<file path="src/rtl/operand_field_decoder_if.sv">
// Source-operand handshake bundle: instruction in, decoded register/immediate fields out.
// Optional macro OPDEC_ILLEGAL_EN adds the per-entry illegal flag.
interface operand_field_decoder_if #(
  parameter int IMM_W = 22,
  parameter int IS_W  = 4
);
  logic             in_valid;
  logic             in_ready;
  logic [31:0]      instr;
  logic             out_valid;
  logic             out_ready;
  logic [4:0]       rs1;
  logic [4:0]       rs2;
  logic [4:0]       rd;
  logic [IMM_W-1:0] imm;
  logic [IS_W-1:0]  is;
`ifdef OPDEC_ILLEGAL_EN
  logic             illegal;

  modport master (
    output in_valid, instr, out_ready,
    input  in_ready, out_valid, rs1, rs2, rd, imm, is, illegal
  );

  modport slave (
    input  in_valid, instr, out_ready,
    output in_ready, out_valid, rs1, rs2, rd, imm, is, illegal
  );
`else
  modport master (
    output in_valid, instr, out_ready,
    input  in_ready, out_valid, rs1, rs2, rd, imm, is
  );

  modport slave (
    input  in_valid, instr, out_ready,
    output in_ready, out_valid, rs1, rs2, rd, imm, is
  );
`endif
endinterface

</file>
<file path="src/rtl/operand_field_decoder.sv">
// Slices SPARC instructions into rs1/rs2/rd, Imm and IS select behind a 2-entry skid buffer.
// Define OPDEC_ILLEGAL_EN to flag UNIMP/reserved op=00 encodings on the illegal output.
module operand_field_decoder #(
  parameter int IMM_W = 22,
  parameter int IS_W  = 4
) (
  input logic                    clk,
  input logic                    rst_n,
  input logic                    flush,
  operand_field_decoder_if.slave bus
);

  typedef enum logic [1:0] {
    EMPTY = 2'd0,
    ONE   = 2'd1,
    FULL  = 2'd2
  } state_t;

  typedef struct packed {
    logic [4:0]       rd;
    logic [4:0]       rs1;
    logic [4:0]       rs2;
    logic [IMM_W-1:0] imm;
    logic [IS_W-1:0]  is;
`ifdef OPDEC_ILLEGAL_EN
    logic             illegal;
`endif
  } entry_t;

  state_t state;
  state_t next_state;
  entry_t dec;
  entry_t head;
  entry_t skid;
  logic   push;
  logic   pop;
  logic   load_head_new;
  logic   load_head_skid;
  logic   load_skid_new;
  logic   is_shift;

  // Shift ops (SLL/SRL/SRA) take their count from bits [4:0] rather than simm13.
  assign is_shift = (bus.instr[24:19] == 6'h25) ||
                    (bus.instr[24:19] == 6'h26) ||
                    (bus.instr[24:19] == 6'h27);

  always_comb begin
    dec     = '0;
    dec.rd  = bus.instr[29:25];
    dec.rs1 = bus.instr[18:14];
    dec.rs2 = bus.instr[4:0];
    case (bus.instr[31:30])
      2'b00: begin
        case (bus.instr[24:22])
          3'b100: begin
            dec.is  = IS_W'(4'b0001);
            dec.imm = IMM_W'(bus.instr[21:0]);
          end
          3'b010, 3'b110: begin
            dec.is  = IS_W'(4'b0010);
            dec.imm = IMM_W'(bus.instr[21:0]);
          end
          default: begin
`ifdef OPDEC_ILLEGAL_EN
            dec.illegal = 1'b1;
`endif
          end
        endcase
      end
      2'b01: begin
        dec.is  = IS_W'(4'b1111);
        dec.imm = IMM_W'(bus.instr[21:0]);
      end
      default: begin
        if (bus.instr[13]) begin
          if (is_shift) begin
            dec.is  = IS_W'(4'b0101);
            dec.imm = {{(IMM_W-5){1'b0}}, bus.instr[4:0]};
          end else begin
            dec.is  = IS_W'(4'b0100);
            dec.imm = {{(IMM_W-13){bus.instr[12]}}, bus.instr[12:0]};
          end
        end else begin
          dec.is = is_shift ? IS_W'(4'b0110) : IS_W'(4'b0000);
        end
      end
    endcase
  end

  assign bus.in_ready  = (state != FULL);
  assign bus.out_valid = (state != EMPTY);
  assign push          = bus.in_valid && bus.in_ready;
  assign pop           = bus.out_valid && bus.out_ready;

  always_ff @(posedge clk or negedge rst_n) begin
    if (!rst_n) begin
      state <= EMPTY;
    end else begin
      state <= next_state;
    end
  end

  always_comb begin
    next_state     = state;
    load_head_new  = 1'b0;
    load_head_skid = 1'b0;
    load_skid_new  = 1'b0;
    case (state)
      EMPTY: begin
        if (push) begin
          next_state    = ONE;
          load_head_new = 1'b1;
        end
      end
      ONE: begin
        if (push && pop) begin
          load_head_new = 1'b1;
        end else if (push) begin
          next_state    = FULL;
          load_skid_new = 1'b1;
        end else if (pop) begin
          next_state = EMPTY;
        end
      end
      FULL: begin
        if (pop) begin
          next_state     = ONE;
          load_head_skid = 1'b1;
        end
      end
      default: next_state = EMPTY;
    endcase
    // Flush wins over any same-cycle transfer, so nothing is loaded either.
    if (flush) begin
      next_state     = EMPTY;
      load_head_new  = 1'b0;
      load_head_skid = 1'b0;
      load_skid_new  = 1'b0;
    end
  end

  always_ff @(posedge clk or negedge rst_n) begin
    if (!rst_n) begin
      head <= '0;
      skid <= '0;
    end else begin
      if (load_head_new) begin
        head <= dec;
      end else if (load_head_skid) begin
        head <= skid;
      end
      if (load_skid_new) begin
        skid <= dec;
      end
    end
  end

  assign bus.rd  = head.rd;
  assign bus.rs1 = head.rs1;
  assign bus.rs2 = head.rs2;
  assign bus.imm = head.imm;
  assign bus.is  = head.is;
`ifdef OPDEC_ILLEGAL_EN
  assign bus.illegal = head.illegal;
`endif

endmodule

</file>
<file path="src/flat_wrapper.sv">
// flat-port wrapper written by rule: the top's interface ports become plain ports
module operand_field_decoder_flat 
#(
  parameter int IMM_W = 22,
  parameter int IS_W  = 4
)
  (clk, rst_n, flush, bus_in_valid, bus_instr, bus_out_ready, bus_in_ready, bus_out_valid, bus_rs1, bus_rs2, bus_rd, bus_imm, bus_is);
  operand_field_decoder_if #(.IMM_W(IMM_W), .IS_W(IS_W)) bus_i ();
  input logic clk;
  input logic rst_n;
  input logic flush;
  input wire logic [$bits(bus_i.in_valid)-1:0] bus_in_valid;
  input wire logic [$bits(bus_i.instr)-1:0] bus_instr;
  input wire logic [$bits(bus_i.out_ready)-1:0] bus_out_ready;
  output wire logic [$bits(bus_i.in_ready)-1:0] bus_in_ready;
  output wire logic [$bits(bus_i.out_valid)-1:0] bus_out_valid;
  output wire logic [$bits(bus_i.rs1)-1:0] bus_rs1;
  output wire logic [$bits(bus_i.rs2)-1:0] bus_rs2;
  output wire logic [$bits(bus_i.rd)-1:0] bus_rd;
  output wire logic [$bits(bus_i.imm)-1:0] bus_imm;
  output wire logic [$bits(bus_i.is)-1:0] bus_is;
  assign bus_i.in_valid = bus_in_valid;
  assign bus_i.instr = bus_instr;
  assign bus_i.out_ready = bus_out_ready;
  assign bus_in_ready = bus_i.in_ready;
  assign bus_out_valid = bus_i.out_valid;
  assign bus_rs1 = bus_i.rs1;
  assign bus_rs2 = bus_i.rs2;
  assign bus_rd = bus_i.rd;
  assign bus_imm = bus_i.imm;
  assign bus_is = bus_i.is;
  operand_field_decoder #(.IMM_W(IMM_W), .IS_W(IS_W)) u_core (.clk(clk), .rst_n(rst_n), .flush(flush), .bus(bus_i));
endmodule
</file>
<file path="config.mk">
export PLATFORM = ihp-sg13g2
export DESIGN_NAME = operand_field_decoder_flat
export DESIGN_NICKNAME = d
export VERILOG_FILES = /design/src/rtl/operand_field_decoder_if.sv /design/src/rtl/operand_field_decoder.sv /design/src/flat_wrapper.sv
export SDC_FILE = /design/constraint.sdc
export NUM_CORES = 1
export LEC_CHECK = 0
export BUFFER_PORTS_ARGS = -buffer_cell sg13g2_buf_2
export CAP_MARGIN = 10
export CORE_UTILIZATION = 56
export DETAILED_ROUTE_END_ITERATION = 7
export PLACE_DENSITY_LB_ADDON = 0.2
export SLEW_MARGIN = 20
export SYNTH_ARGS = -nofsm -noshare
export SYNTH_HDL_FRONTEND = slang
export SYNTH_SLANG_ARGS = --single-unit
export TNS_END_PERCENT = 10
</file>
<file path="constraint.sdc">
create_clock -name clk -period 1.1 [get_ports clk]
set_input_delay 0.11 -clock clk [delete_from_list [all_inputs] [get_ports clk]]
set_output_delay 0.11 -clock clk [all_outputs]
set_load 0.01 [all_outputs]
</file>
==> flow_summary.rst, run 1 <==
.. list-table::
   :header-rows: 1

   * - Metric
     - Value
   * - Outcome
     - finished, violations left
   * - Violated checks
     - fanout limit
   * - Critical path, cell by cell
     - dlygate4sd3_1 -> buf_2 -> nor2_2 -> buf_2 -> nand3_1 -> a21o_1 -> o21ai_1
   * - Critical path's most frequent cell
     - sg13g2_buf_2
   * - Most common flop cell mapped by yosys
     - sg13g2_dfrbpq_1
   * - Post-synthesis sequential element count
     - 84
   * - Depth of the most critical reg-to-reg path
     - 6
   * - Final core area utilization
     - 0.748
   * - WL per Instance
     - 26.4 um
   * - Site row count
     - 29
   * - Global-route wire length before repair
     - 24800 um
   * - Initial DRT Pass Iterations
     - 4
   * - Maximum root-to-sink buffer count
     - 2
   * - DRT Metal2 WL
     - 8220 um
   * - Cells after Synth
     - 407
   * - Critical register-to-register path endpoint
     - u_core.bus.rd[2]$_DFFE_PN0P_
   * - Cell with the largest stage delay on the worst path
     - sg13g2_dlygate4sd3_1
   * - Tapcells inserted
     - 0
   * - Pins over their slew limit
     - 0
   * - Port Buf Inserts
     - 79
   * - Horizontal die dimension
     - 149 um
   * - Setup repair after global routing missed its margin
     - true
   * - Max-cap violations
     - 0
   * - Share of the clock period used by the worst path after layout
     - 0.954
   * - Syn Nets
     - 444
   * - Post-Synthesis Cell Area
     - 7260 um^2
   * - Worst IR Drop VDD
     - 9.85 mV
   * - Startpoint of the most critical hold path
     - bus_instr[14]
   * - Area growth syn-to-layout
     - 27.9%
   * - Die Outline Area
     - 22200 um^2
   * - Synthesized-area fraction occupied by xor and xnor cells
     - 0
   * - Global route total overflow
     - 0
   * - Critical path capture point type
     - flop
   * - Number of global-route vias before repair
     - 3816
   * - Shortest clock period the worst path allows after layout
     - 1.05 ns
   * - Post-layout nets
     - 619
   * - Total area of sequential cells
     - 4120 um^2
   * - Routed Metal4 length
     - 521 um
   * - Weighted congestion reported at the end of routability-driven placement
     - 0.504
   * - Post-route DRC violation count
     - 0
   * - Footprint of the multi-input gates
     - 2720 um^2
   * - Non-filler instance count after layout
     - 592
   * - Largest fanout on the critical path
     - 8
   * - Area share of and/or/nand/nor cells after synthesis
     - 0.132
   * - Floorplan core area
     - 12400 um^2
   * - Share of synthesized area occupied by flip-flops and latches
     - 0.567
   * - Number of distinct library cells after synthesis
     - 28
   * - Starting density of the core
     - 0.585
   * - Pins over their fanout limit
     - 1
   * - Buffer cell driving the clock tree root
     - sg13g2_buf_4
   * - Total power density per cell area
     - 877 nW/um^2
   * - Peak Freq
     - 953 MHz
   * - Multiplexer area fraction after synthesis
     - 0.0450
   * - Worst path required time
     - 1.30 ns
   * - Hold Crit Endpoint
     - u_core.bus.rs1[0]$_DFFE_PN0P_
   * - Leak
     - 263 nW
   * - GR Util All Layers
     - 0.0988
   * - Main combinational cell family by area after synthesis
     - compound AO/OA/AOI/OAI gates
   * - Initial detailed-routing violation count
     - 282
   * - Peak per-stage delay on the critical path
     - 0.36 ns
   * - Setup clock skew after layout
     - 0.00538 ns
   * - Critical path class
     - in2reg
   * - Setup violation total in the final timing report
     - 0
   * - Total of warnings raised by yosys
     - 1
   * - Flop-to-flop setup slack
     - 0.07 ns
   * - Antenna cells
     - 0
   * - Antenna violations before repair
     - 0
   * - Clock-pin slew on the worst setup and hold paths
     - 0.03 ns
   * - Pin count of the biggest net entering global routing
     - 17
   * - Post-synthesis area per instance
     - 17.8 um^2
   * - Count of boundary I/O pins
     - 80
   * - Max-slew headroom at the worst pin
     - 0.872
   * - Highest signal layer in the routed design
     - Metal5
   * - Data arrival time of the worst path
     - 1.25 ns
   * - Cell area reported after detailed placement
     - 8330 um^2
   * - Total detailed-routing wirelength
     - 15600 um
   * - Final-layout worst hold slack
     - 0.0203 ns
   * - Transition time of the tightest slew-check pin
     - 0.321 ns
   * - Number of H-tree levels
     - 4
   * - Die Height
     - 149 um
   * - Metal3 WL post-DR
     - 6890 um
   * - Antenna viol nets, final
     - 0
   * - Area of all placed cells without fillers
     - 9290 um^2
   * - Compound-cell area share of the yosys netlist
     - 0.193
   * - Startpoint type of the worst setup path
     - input port
   * - Number of hold violations in the final report
     - 0
   * - TritonCTS buffer count
     - 17
   * - Fraction of layout instances using a drive strength above 1
     - 0.250
   * - Latest clock arrival within the worst-skew pair
     - 0.34 ns
   * - Critical Path Source
     - flush
   * - Via count
     - 3740
   * - HPWL after detailed placement
     - 11400 um
   * - Mean number of vias per cell
     - 6.32
   * - Launching point of the worst reg2reg path
     - u_core.state[1]$_DFFE_PN0P_
   * - Clock tree from TritonCTS
     - built
   * - Class of the tightest hold or removal check
     - in2reg
   * - Hold-critical path depth
     - 3
   * - DP Cell Count
     - 534
   * - Total of fill cells in the finished design
     - 547
   * - Clock Sinks
     - 84
-- layer usage --
| metal | vias up | GRT usage |
|---|---|---|
| Metal4 | 2 | 0.000625 |
| Metal2 | 1742 | 0.249 |
| Metal1 | 1876 | - |
| Metal3 | 120 | 0.156 |
| Metal5 | - | 0 |
-- critical path: cells and delay by family --
kind | cells | cell delay [ns]
AOI/OAI and AO/OA | 2 | 0.17
buffers and inverters | 3 | 0.65
and+or+nand+nor | 2 | 0.32
-- placed cells by master, fill, tap and decap left out --
master                  n
sg13g2_nor4_1           2
sg13g2_or3_1            1
sg13g2_buf_1           47
sg13g2_nor2b_2          3
sg13g2_mux2_1          18
sg13g2_and2_2           1
sg13g2_nand2b_1         3
sg13g2_nor2_2           2
sg13g2_buf_8           18
sg13g2_inv_1           38
sg13g2_dfrbpq_1        82
sg13g2_buf_4           10
sg13g2_buf_2          104
sg13g2_nand2b_2         2
sg13g2_and2_1           2
sg13g2_nand2_2          2
sg13g2_nand3b_1         2
sg13g2_nor3_2           3
sg13g2_a21oi_2          1
sg13g2_dfrbpq_2         2
sg13g2_a21oi_1          8
sg13g2_or2_1            2
sg13g2_nand4_1         10
sg13g2_o21ai_1         89
sg13g2_a21o_1          18
sg13g2_nor3_1           8
sg13g2_nor2b_1          2
sg13g2_nor2_1           3
sg13g2_nand3_1         22
sg13g2_a22oi_1         26
sg13g2_nand2_1         37
sg13g2_dlygate4sd3_1   24
-- what timing repair did --
item	4_1_cts	5_1_grt
pin swaps	0	2
hold buffers	24	0
gates resized for setup	2	16
endpoints found under the hold margin	51	0
setup endpoints to repair	20	70
setup buffers	0	5
-- synthesized netlist by cell type (4+ instances only) --
master	n	area, um^2
sg13g2_nand4_1	10	109
sg13g2_a21oi_1	8	72.6
sg13g2_o21ai_1	89	807
sg13g2_buf_1	8	58.1
sg13g2_inv_1	26	142
sg13g2_nor2b_1	4	36.3
sg13g2_nand2b_1	5	45.4
sg13g2_a21o_1	18	229
sg13g2_nand2_1	37	269
sg13g2_buf_2	16	145
sg13g2_dfrbpq_1	84	4120
sg13g2_nand3_1	22	200
sg13g2_mux2_1	18	327
sg13g2_a22oi_1	26	282
sg13g2_nor3_1	9	81.6
-- cell type report --
type	instances	area share
Multi-Input combinational cell	267	0.292
Inverter	26	0.0152
Sequential cell	84	0.443
Clock buffer	17	0.0422
Timing Repair Buffer	186	0.200
Clock inverter	12	0.00703
-- stage by stage --
| stage | worst slack (ns) | total power, mW | TNS, ns |
|---|---|---|---|
| 5_1_grt | -0.00753 | 8.46 | -0.00962 |
| 6_report | 0.0507 | 8.15 | 0 |
| 3_3_place_gp | 0.0102 | 6.12 | 0 |
| 2_1_floorplan | 0.119 | 5.66 | 0 |
| 4_1_cts | 0.00778 | 8.16 | 0 |
| 3_5_place_dp | -0.0363 | 6.16 | -0.220 |
-- cell families (layout without fill, tap and decap cells) --
family          count (synthesis)  count (layout)
compound gates                142             142
buf+inv                        56             241
flops                          84              84
mux                            18              18
simple gates                  107             107
-- worst max path at each step --
stage / end / slack [ns] / cells after the start
global placement: u_core.bus.imm[0]$_DFFE_PN0P_ / 0.01 / 6
finish: u_core.bus.imm[20]$_DFFE_PN0P_ / 0.05 / 7
CTS: u_core.skid[23]$_DFFE_PN0P_ / 0.008 / 6
floorplan: u_core.skid[2]$_DFFE_PN0P_ / 0.12 / 5
detailed placement: u_core.bus.imm[9]$_DFFE_PN0P_ / -0.04 / 6
global route: u_core.bus.imm[20]$_DFFE_PN0P_ / -0.008 / 7
-- registers in the layout, summed over array words and instances (netlist names) --
name,cells
u_core.bus.imm,22
u_core.bus.is,4
u_core.bus.rd,5
u_core.bus.rs1,5
u_core.bus.rs2,5
u_core.skid,41
u_core.state,2
-- where the power goes --
| part | internal, mW | switching [mW] | total (mW) |
|---|---|---|---|
| clock | 1.13 | 0.817 | 1.95 |
| combinational | 0.531 | 0.534 | 1.06 |
| sequential | 4.93 | 0.203 | 5.14 |
| total | 6.59 | 1.55 | 8.15 |
Power figures use the tool's default switching activity.
==> run 2, diff against run 1 <==
Settings changed: CELL_PAD_IN_SITES_DETAIL_PLACEMENT set to 0, CELL_PAD_IN_SITES_GLOBAL_PLACEMENT set to 1, CORE_UTILIZATION 56 to 45.
==> flow_summary.rst, run 2 (synthesis gave the netlist of run 1 again) <==
.. list-table::
   :header-rows: 1

   * - Metric
     - Value
   * - Outcome
     - finished, violations left
   * - Violated checks
     - fanout limit
   * - Port Buf Inserts
     - 79 (unchanged)
   * - Mean number of vias per cell
     - 6.05 (-4.3%)
   * - Antenna violations before repair
     - 0 (unchanged)
   * - Site row count
     - 33 (+14%)
   * - Initial detailed-routing violation count
     - 176 (-38%)
   * - Critical path, cell by cell
     - nand2b_2 -> nor3_2 -> buf_2 -> buf_2 -> a22oi_1 -> o21ai_1
   * - DRT Metal2 WL
     - 8270 um (+0.65%)
   * - Number of global-route vias before repair
     - 3905 (+2.3%)
   * - Post-route setup TNS
     - 0 ns (unchanged)
   * - Leak
     - 465 nW (+77%)
   * - Largest reg by FF count
     - u_core.skid
   * - Die Outline Area
     - 26300 um^2 (+18%)
   * - Setup repair after global routing missed its margin
     - true
   * - Class of the tightest hold or removal check
     - in2reg
   * - Cell area reported after detailed placement
     - 8310 um^2 (-0.26%)
   * - GR Util All Layers
     - 0.0834 (-0.0155)
   * - Via count
     - 3579 (-4.3%)
   * - Max-cap violations
     - 0 (unchanged)
   * - Share of the clock period used by the worst path after layout
     - 0.992 (+0.0377)
   * - Final-layout worst hold slack
     - 0.00859 ns (-0.0117 ns)
   * - Routed Metal4 length
     - 357 um (-31%)
   * - Commonest cells after routing, fill and taps aside
     - sg13g2_buf_2 (106), sg13g2_o21ai_1 (89), sg13g2_dfrbpq_1 (83)
   * - Clock tree from TritonCTS
     - built
   * - Latest clock arrival within the worst-skew pair
     - 0.33 ns (about the same)
   * - Flip-flop count of the largest register after layout
     - 41 (unchanged)
   * - Cell with the largest stage delay on the worst path
     - sg13g2_dfrbpq_1
   * - Setup WS post-layout
     - 0.00924 ns (-0.0415 ns)
   * - Count of boundary I/O pins
     - 80 (unchanged)
   * - Setup violation total in the final timing report
     - 0 (unchanged)
   * - Post-route DRC violation count
     - 0 (unchanged)
   * - Internal Pwr Total
     - 6.59 mW (about the same)
   * - HPWL after detailed placement
     - 11800 um (+3.6%)
   * - Largest fanout on the critical path
     - 8 (unchanged)
   * - Pins over their fanout limit
     - 1 (unchanged)
   * - Placement Setup Slack
     - -0.0107 ns (+0.0256 ns)
   * - Antenna cells
     - 0 (unchanged)
   * - Cell family contributing the most delay on the critical path
     - simple AND/OR/NAND/NOR gates
   * - Initial DRT Pass Iterations
     - 4 (unchanged)
   * - Total detailed-routing wirelength
     - 15900 um (+1.3%)
   * - Register share of total power
     - 0.630 (about the same)
   * - Max-slew headroom at the worst pin
     - 0.904 (+0.0326)
   * - Pin count of the biggest net entering global routing
     - 17 (unchanged)
   * - Area growth syn-to-layout
     - 28.0% (about the same)
   * - TritonCTS buffer count
     - 17 (unchanged)
   * - Critical path class
     - reg2reg
   * - Die Height
     - 162 um (+8.8%)
   * - WL per Instance
     - 26.8 um (+1.3%)
   * - Metal3 WL post-DR
     - 7180 um (+4.3%)
   * - Data arrival time of the worst path
     - 1.29 ns (+0.04 ns)
   * - Maximum root-to-sink buffer count
     - 2 (unchanged)
   * - Non-filler instance count after layout
     - 592 (unchanged)
   * - Post-layout nets
     - 619 (unchanged)
   * - Net switching component of the power
     - 1.54 mW (-0.94%)
   * - Floorplan core area
     - 15800 um^2 (+27%)
   * - Clock share of power
     - 0.240 (about the same)
   * - Clock Sinks
     - 84 (unchanged)
   * - Horizontal die dimension
     - 162 um (+8.8%)
   * - Global-route wire length before repair
     - 25100 um (+1.2%)
   * - Number of H-tree levels
     - 4 (unchanged)
   * - Weighted congestion reported at the end of routability-driven placement
     - 0.494 (-1.8%)
   * - Peak Freq
     - 917 MHz (-3.8%)
   * - Critical path's most frequent cell
     - sg13g2_buf_2
   * - Tapcells inserted
     - 0 (unchanged)
   * - Final core area utilization
     - 0.588 (-0.160)
   * - Number of hold violations in the final report
     - 0 (unchanged)
   * - Antenna viol nets, final
     - 0 (unchanged)
   * - Global route total overflow
     - 0 (unchanged)
   * - DP Cell Count
     - 527 (-1.3%)
   * - Clock-pin slew on the worst setup and hold paths
     - 0.04 ns (about the same)
   * - Combinational share of power
     - 0.130 (about the same)
   * - Pins over their slew limit
     - 0 (unchanged)
   * - Power consumption
     - 8.13 mW (-0.20%)
   * - Most common library cell in the layout ignoring fill and taps
     - sg13g2_buf_2
   * - Peak per-stage delay on the critical path
     - 0.20 ns (-0.16 ns)
   * - Critical path capture point type
     - flop
   * - Net switching share of the total power
     - 0.189 (-0.00142)
   * - Bufs and invs on worst path
     - 2 (-1)
   * - Flop-to-flop setup slack
     - 0.009 ns (-0.06 ns)
   * - Worst IR Drop VDD
     - 15.3 mV (+55%)
   * - Buffer cell driving the clock tree root
     - sg13g2_buf_4
   * - Setup clock skew after layout
     - 0.00443 ns (-0.000942 ns)
   * - Total power density per cell area
     - 875 nW/um^2 (-0.26%)
   * - Transition time of the tightest slew-check pin
     - 0.240 ns (-0.0816 ns)
   * - Shortest clock period the worst path allows after layout
     - 1.09 ns (+0.0415 ns)
   * - Startpoint type of the worst setup path
     - flop
   * - Worst path required time
     - 1.30 ns (about the same)
   * - Area of all placed cells without fillers
     - 9290 um^2 (about the same)
   * - Fraction of layout instances using a drive strength above 1
     - 0.245 (-0.00507)
   * - Starting density of the core
     - 0.459 (-0.125)
[run 2: layout make-up]
type	instances	area [um^2]
Clock buffer	17	392
Clock inverter	12	65.3
Fill cell	864	6510
Inverter	26	142
Multi-Input combinational cell	267	2710
Sequential cell	84	4120
Timing Repair Buffer	186	1860
[run 2: repair_timing]
item,4_1_cts,5_1_grt
gates resized for setup,2,11
hold buffers,23,0
hold endpoints to repair,50,0
setup buffers,0,14
setup endpoints to repair,10,63
pin swaps,0,9
[run 2: final timing paths]
| path | startpoint | cells after the start | to |
|---|---|---|---|
| min in group asynchronous | rst_n | 1 | u_core.skid[27]$_DFFE_PN0P_ |
| max in group asynchronous | rst_n | 3 | u_core.bus.imm[6]$_DFFE_PN0P_ |
| min | bus_instr[14] | 2 | u_core.skid[31]$_DFFE_PN0P_ |
| min reg2reg | u_core.skid[22]$_DFFE_PN0P_ | 2 | u_core.skid[22]$_DFFE_PN0P_ |
| max reg2reg | u_core.state[1]$_DFFE_PN0P_ | 6 | u_core.bus.rs2[4]$_DFFE_PN0P_ |
| max | u_core.state[1]$_DFFE_PN0P_ | 6 | u_core.bus.rs2[4]$_DFFE_PN0P_ |
[run 2: metal layers]
metal	share of wire	up-vias	track usage
Metal4	0.023	8	0
Metal3	0.45	59	0.141
Metal1	-	1870	-
Metal2	0.52	1642	0.199
Metal5	0.0025	-	0
[run 2: power groups by stage]
stage	clock [mW]	sequential (mW)	combinational, mW
finish	1.95	5.13	1.05
global route	2.11	5.17	1.18
CTS	1.99	5.13	1.05
detailed placement	0	5.17	0.989
global placement	0	5.16	0.975
floorplan	0	5.17	0.495
[run 2: worst reg2reg max path, stage by stage (launching register included)]
cell and delay, ns:
sg13g2_dfrbpq_1 0.20, sg13g2_nand2b_2 0.14, sg13g2_nor3_2 0.16, sg13g2_buf_2 0.14, sg13g2_buf_2 0.15, sg13g2_a22oi_1 0.12, sg13g2_o21ai_1 0.05
